--- src/rtl/gpio_input_conditioner.sv ---
// Per-input synchroniser, debounce filter, edge pulses and sticky interrupt status.
// Define GPIO_COND_GLITCH_CNT_EN to build the aborted-transition counter on glitch_count.
module gpio_input_conditioner #(
  parameter int                    NUM_INPUTS      = 6,
  parameter int                    SYNC_STAGES     = 2,
  parameter int                    DEBOUNCE_CYCLES = 500000,
  parameter logic [NUM_INPUTS-1:0] RESET_VALUE     = '0
) (
  input  logic                  sys_clk,
  input  logic                  rst,
  input  logic [NUM_INPUTS-1:0] raw_in,
  output logic [NUM_INPUTS-1:0] clean_out,
  output logic [NUM_INPUTS-1:0] rise_pulse,
  output logic [NUM_INPUTS-1:0] fall_pulse,
  input  logic [NUM_INPUTS-1:0] irq_rise_en,
  input  logic [NUM_INPUTS-1:0] irq_fall_en,
  input  logic [NUM_INPUTS-1:0] irq_clear,
  output logic [NUM_INPUTS-1:0] irq_status,
  output logic                  interrupt,
  output logic [15:0]           glitch_count,
  input  logic                  glitch_clear
);

  localparam int              CNT_W   = $clog2(DEBOUNCE_CYCLES);
  localparam logic [CNT_W-1:0] CNT_MAX = CNT_W'(DEBOUNCE_CYCLES - 1);

  logic [NUM_INPUTS-1:0] sync_q [SYNC_STAGES];
  logic [NUM_INPUTS-1:0] sync_d [SYNC_STAGES];
  logic [NUM_INPUTS-1:0] sync_bits;
  logic [NUM_INPUTS-1:0] clean_q, clean_d;
  logic [NUM_INPUTS-1:0] rise_q, rise_d;
  logic [NUM_INPUTS-1:0] fall_q, fall_d;
  logic [NUM_INPUTS-1:0] irq_status_q, irq_status_d;
`ifdef GPIO_COND_GLITCH_CNT_EN
  logic [NUM_INPUTS-1:0] abort_bits;
`endif

  always_comb begin
    sync_d[0] = raw_in;
    for (int s = 1; s < SYNC_STAGES; s++) begin
      sync_d[s] = sync_q[s-1];
    end
  end

  always_ff @(posedge sys_clk) begin
    for (int s = 0; s < SYNC_STAGES; s++) begin
      if (rst) sync_q[s] <= RESET_VALUE;
      else     sync_q[s] <= sync_d[s];
    end
  end

  assign sync_bits = sync_q[SYNC_STAGES-1];

  genvar gi;
  generate
    for (gi = 0; gi < NUM_INPUTS; gi++) begin : g_bit
      logic [CNT_W-1:0] cnt_q, cnt_d;
      logic             clean_bit_d;

      // Counter only runs while the synchronised level disagrees with the accepted one.
      always_comb begin
        cnt_d       = '0;
        clean_bit_d = clean_q[gi];
        if (sync_bits[gi] != clean_q[gi]) begin
          if (cnt_q == CNT_MAX) clean_bit_d = sync_bits[gi];
          else                  cnt_d       = cnt_q + 1'b1;
        end
      end

      always_ff @(posedge sys_clk) begin
        if (rst) cnt_q <= '0;
        else     cnt_q <= cnt_d;
      end

      assign clean_d[gi] = clean_bit_d;
`ifdef GPIO_COND_GLITCH_CNT_EN
      assign abort_bits[gi] = (cnt_q != '0) && (sync_bits[gi] == clean_q[gi]);
`endif
    end
  endgenerate

  // A newly raised pending bit beats a clear strobe in the same cycle.
  always_comb begin
    rise_d       = clean_d & ~clean_q;
    fall_d       = ~clean_d & clean_q;
    irq_status_d = (irq_status_q & ~irq_clear) | (rise_q & irq_rise_en) | (fall_q & irq_fall_en);
  end

  always_ff @(posedge sys_clk) begin
    if (rst) begin
      clean_q      <= RESET_VALUE;
      rise_q       <= '0;
      fall_q       <= '0;
      irq_status_q <= '0;
    end else begin
      clean_q      <= clean_d;
      rise_q       <= rise_d;
      fall_q       <= fall_d;
      irq_status_q <= irq_status_d;
    end
  end

  assign clean_out  = clean_q;
  assign rise_pulse = rise_q;
  assign fall_pulse = fall_q;
  assign irq_status = irq_status_q;
  assign interrupt  = |irq_status_q;

`ifdef GPIO_COND_GLITCH_CNT_EN
  logic [15:0] glitch_count_q, glitch_count_d;

  always_comb begin
    glitch_count_d = glitch_count_q;
    if (glitch_clear)                                     glitch_count_d = '0;
    else if ((|abort_bits) && (glitch_count_q != 16'hFFFF)) glitch_count_d = glitch_count_q + 16'd1;
  end

  always_ff @(posedge sys_clk) begin
    if (rst) glitch_count_q <= '0;
    else     glitch_count_q <= glitch_count_d;
  end

  assign glitch_count = glitch_count_q;
`else
  logic unused_glitch_clear;
  assign unused_glitch_clear = glitch_clear;
  assign glitch_count        = '0;
`endif

endmodule

--- config.mk ---
export PLATFORM = asap7
export DESIGN_NAME = gpio_input_conditioner
export DESIGN_NICKNAME = d
export VERILOG_FILES = /design/src/rtl/gpio_input_conditioner.sv
export SDC_FILE = /design/constraint.sdc
export NUM_CORES = 1
export LEC_CHECK = 0
export ABC_AREA = 1
export BUFFER_PORTS_ARGS = -buffer_cell BUFx4_ASAP7_75t_R
export CORE_ASPECT_RATIO = 0.8
export CORE_UTILIZATION = 50
export CORNER = TC
export CTS_CLUSTER_SIZE = 14
export DETAILED_ROUTE_END_ITERATION = 10
export PLACE_DENSITY_LB_ADDON = 0.12
export SLEW_MARGIN = 20
export SYNTH_ARGS = -nofsm -noshare
export SYNTH_HDL_FRONTEND = slang
export SYNTH_SLANG_ARGS = --single-unit
--- constraint.sdc ---
# times in ps, capacitances in fF
create_clock -name sys_clk -period 414 [get_ports sys_clk]
set_input_delay 0 -clock sys_clk [delete_from_list [all_inputs] [get_ports sys_clk]]
set_output_delay 0 -clock sys_clk [all_outputs]
set_load 5 [all_outputs]
After elaboration in Yosys (flattened, before gate mapping)
Memories as Yosys holds them, arrays and structs flattened.
Cells that the tools add are included.
{"block": "classes", "addsub": 6, "mul": 0, "div_mod_pow": 0, "magnitude_cmp": 0, "eq_ne": 12, "shifts": 0, "n_mux": 17, "n_bitwise": 18, "reduce_logical": 7}
{"op": "$add A19 B1 Y19 const B", "n": 6}
{"op": "$eq A19 B19 Y1 const B", "n": 6}
{"op": "$and A6 B6 Y6", "n": 5}
{"op": "$not A6 Y6", "n": 3}
{"op": "$reduce_or A3 Y1", "n": 6}
{"op": "$mux W1", "n": 15}
{"op": "$mux W6", "n": 2}
{"op": "$or A6 B6 Y6", "n": 2}
{"op": "$ne A1 B1 Y1", "n": 6}
{"op": "$not A1 Y1", "n": 6}
{"op": "$reduce_or A6 Y1", "n": 1}
{"op": "$or A1 B1 Y1", "n": 2}
{"block": "word_totals", "register_bits": 138, "latch_bits": 0, "ramBits": 12, "mem_bits_ro": 0, "in_bits": 27, "out_inout_bits": 41, "wordCells": 71, "mem_count": 1}
{"memory": "sync_q", "depth": 2, "word_bits": 6, "rd": 2, "rd_ports_with_merged_regs": 0, "write_ports": 2, "line": "27", "source": "logic [NUM_INPUTS-1:0] sync_q [SYNC_STAGES];"}

Depth between registers and ports, before layout
{"block": "depth", "word_depth": 5, "ltp_mapped": 10, "depth_no_buf": 8}

Worst setup path before layout
No wires, ideal clock.
{"block": "synth_timing", "path_type": "reg-to-reg", "startpoint": "reg g_bit[0].cnt_q[0]", "endpoint": "reg g_bit[0].cnt_q[15]", "setup_ps": 20.3, "t_arrival_ps": 238.2, "required_time_ps": 393.7, "slack_ps": 155.5, "path_stages_with_launch": 9, "path_buffers": 0, "synth_period_minus_slack_ps": 258.5, "path_cell_list": "DFFHQNx1 NOR2x2 NAND2x2 NOR2x2 NAND2x2 NOR2x2 NAND2x1 NAND2x1 NOR2x2"}
{"block": "synth_via", "elab_chain_cells": 2, "elab_cells_between_ends": 3, "classes_between": "add/sub: 1; eq/ne: 1; reduce/logical: 1"}
{"item": "from (decl)", "line": "57", "source": "logic [CNT_W-1:0] cnt_q, cnt_d;"}
{"item": "from (signal assigned)", "line": "72", "source": "else cnt_q <= cnt_d;"}
{"item": "branches (longest 2 deep; another with $add A19 B1 Y19)"}
Several ways; the timed one is not identified.
A chain may end at the register's enable or synchronous reset.

Final worst setup path
{"block": "layout_timing", "startpoint": "reg g_bit[5].cnt_q[15]", "endpoint": "reg g_bit[5].cnt_q[8]"}
{"block": "layout_via", "elab_chain_cells": 2}
{"item": "from (decl)", "line": "57"}
{"item": "from (signal assigned)", "line": "72"}
{"item": "$eq A19 B19 Y1", "line": "65", "source": "if (cnt_q == CNT_MAX) clean_bit_d = sync_bits[gi];"}
{"item": "$reduce_or A3 Y1 (no line)"}
No other way between the ends.

==> results_dict.tcl <==
set metrics [dict create \
    mostFrequentLayoutCells "DFFHQNx1 (150), NOR2x1 (148), INVx1 (134)" \
    synth-seq-cells 150 \
    layout_setup_ws_ps 98.0 \
    multi_input_area_um2 65.5 \
    drive_above_1_share_pct 28.9 \
    outcome "complete, no violations" \
    drv_slew 0 \
    synth.distinct_cells 30 \
    power_density_nw_per_um2 6960 \
    pin_count 68 \
    m2Wirelength_um 853 \
    routedWlPerCell_um 1.54 \
    cp.arrival_ps 387 \
    wl_m3_um 803 \
    ff2ff_setup_slack_ps 98 \
    gp_congestion 0.538 \
    grt_max_degree 20 \
    path_clk_slew_ps 18 \
    post-place-cells 1068 \
    grt_usage_pct 7.64 \
    r2r-start "g_bit[5].cnt_q[15]$_SDFF_PP0_" \
    hold_start "rst" \
    placementRows 50 \
    syn_inst 928 \
    die_x_um 19.2 \
    viasPerCell 6.07 \
    cts_tree "done" \
    yosys_most_used_dff "DFFHQNx1" \
    dp_hpwl_mm 1.29 \
    drc 0 \
    area_growth_pct 15.5 \
    fin_area_um2 136 \
    die_y_um 15.7 \
    tns_ps 0 \
    seq_area_um2 43.7 \
    ctsLongestPathBuffers 2 \
    core_area_um2 231 \
    clock_sinks 150 \
    start_kind "register" \
    reg2reg_depth 7 \
    fmax_mhz 3160 \
    ys_seq_area_share_pct 37.0 \
    grt_pass1_wl_mm 3.03 \
    crit_fanout 19 \
    rsz0062_at_grt "false" \
    vdd.ir_drop.worst_mv 3.35 \
    whs_ps 4.52 \
    hold_depth 5 \
    ys_warn_count 1 \
    fillCellCount 1215 \
    cp-end-kind "register" \
    overflow 0 \
    slew_headroom_pct 32.3 \
    layout.cells.non_filler 1170 \
    worst_slew_pin_slew_ps 217 \
    wl_mm 1.81 \
    setup_viol 0 \
    p_leak_nw 122 \
    period_share_pct 76.3 \
    finalNetCount 1084 \
    drtIter0Drc 122 \
    cts-root-buf "BUFx4" \
    final_common_cell "DFFHQNx1" \
    die_area_um2 302 \
    power.total_mw 0.949 \
    cts_resized 0 \
    diodes 0 \
    worstPathRequired_ps 485 \
    avgSynthCellArea_um2 0.127 \
    wl_m4_um 97 \
    io_buffers 50 \
    initial_core_util_pct 51.1 \
    syn_area_um2 118 \
    htree_levels 4 \
    placed_cell_area_um2 124 \
    skew_ps 6.02 \
    place_ws_ps 105 \
    cts_buffers 17 \
    ys_async_sr_fraction_pct 0 \
    fin_util_pct 59.0 \
    path_class "reg -> reg" \
    vias 7104 \
    hold_end "g_bit[4].cnt_q[4]$_SDFF_PP0_" \
    period_needed_ps 316 \
    holdCritPathClass "in -> reg" \
    maxCapViolations 0 \
    drtAntennaViolNets 0 \
    clk_latency_ps 85 \
    regToRegEndpoint "g_bit[5].cnt_q[8]$_SDFF_PP0_" \
    hold_violations 0 \
    dr.pass1.iters 4 \
    grt_pass1_vias 6936 \
]
-- worst max-delay path by stage --
stage / start / endpoint / slack [ps] / cells past startpoint
after global routing: g_bit[5].cnt_q[15]$_SDFF_PP0_ / g_bit[5].cnt_q[8]$_SDFF_PP0_ / 82 / 7
final: g_bit[5].cnt_q[15]$_SDFF_PP0_ / g_bit[5].cnt_q[8]$_SDFF_PP0_ / 98 / 7
after floorplan: g_bit[0].cnt_q[0]$_SDFF_PP0_ / g_bit[0].cnt_q[15]$_SDFF_PP0_ / 155 / 8
after CTS: g_bit[5].cnt_q[15]$_SDFF_PP0_ / g_bit[5].cnt_q[8]$_SDFF_PP0_ / 95 / 7
after global placement: g_bit[5].cnt_q[15]$_SDFF_PP0_ / g_bit[5].cnt_q[13]$_SDFF_PP0_ / 106 / 7
after detailed placement: g_bit[5].cnt_q[15]$_SDFF_PP0_ / g_bit[5].cnt_q[12]$_SDFF_PP0_ / 105 / 7
-- critical path, cell delays in order (launching register included) --
cell and delay [ps]:
DFFHQNx1 69, INVx2 25, AND3x1 30, NAND2x1 13
INVx1 13, NAND2x1 13, OAI21x1 99, NOR2x1 36
-- cell usage after synthesis (all sizes together) (18+ instances only) --
| library cell | n | area [um2] |
|---|---|---|
| AND2 | 60 | 5.25 |
| NOR3 | 24 | 3.85 |
| OAI21 | 29 | 3.38 |
| NOR2 | 163 | 15.1 |
| NAND3 | 39 | 6.52 |
| XOR2 | 24 | 3.85 |
| BUF | 27 | 2.49 |
| INV | 142 | 6.33 |
| AND3 | 49 | 4.99 |
| NAND2 | 100 | 9.16 |
| OA21 | 18 | 1.84 |
| DFFHQN | 150 | 43.7 |
| AOI21 | 33 | 3.85 |
-- area by class of cell --
class                      count  area share [%]
timing repair buffer         122            7.61
inverter                     142            4.64
clock inverter                10            1.11
tap                          100            2.14
clock buffer                  22            3.90
multi-input combinational    608            48.0
sequential                   150            32.1
tie                           16           0.513
-- flip-flops by register name (all words and copies together) (netlist names) --
signal       count
g_bit.cnt_q    114
rise_pulse       6
clean_out        6
irq_status       6
sync_q          12
fall_pulse       6
-- power breakdown --
| part | leakage [nW] | switching, mW | total, mW | internal, mW |
|---|---|---|---|---|
| registers | 32.9 | 0.00169 | 0.433 | 0.431 |
| clock network | 9.60 | 0.193 | 0.484 | 0.291 |
| logic | 79.5 | 0.0174 | 0.0318 | 0.0143 |
-- kinds of logic after synthesis --
family | share of synthesized area, %
buffers and inverters | 7.47
AO/OA/AOI/OAI | 9.57
XOR/XNOR | 5.02
AND/OR/NAND/NOR | 40.9
other | 0.0370
flip-flops | 37.0
-- per-layer routing --
metal / global-route usage, % / part of all wire (%)
M7: 0 / 0
M4: 2.20 / 5.4
M3: 14.1 / 44
M5: 2.11 / 2.8
M2: 18.9 / 47
M6: 0 / 0
-- what timing repair did --
item,CTS,global route
setup buffers,0,0
hold buffers,70,0
hold endpoints to repair,26,0
No activity file was read; power rests on OpenSTA's default activity.
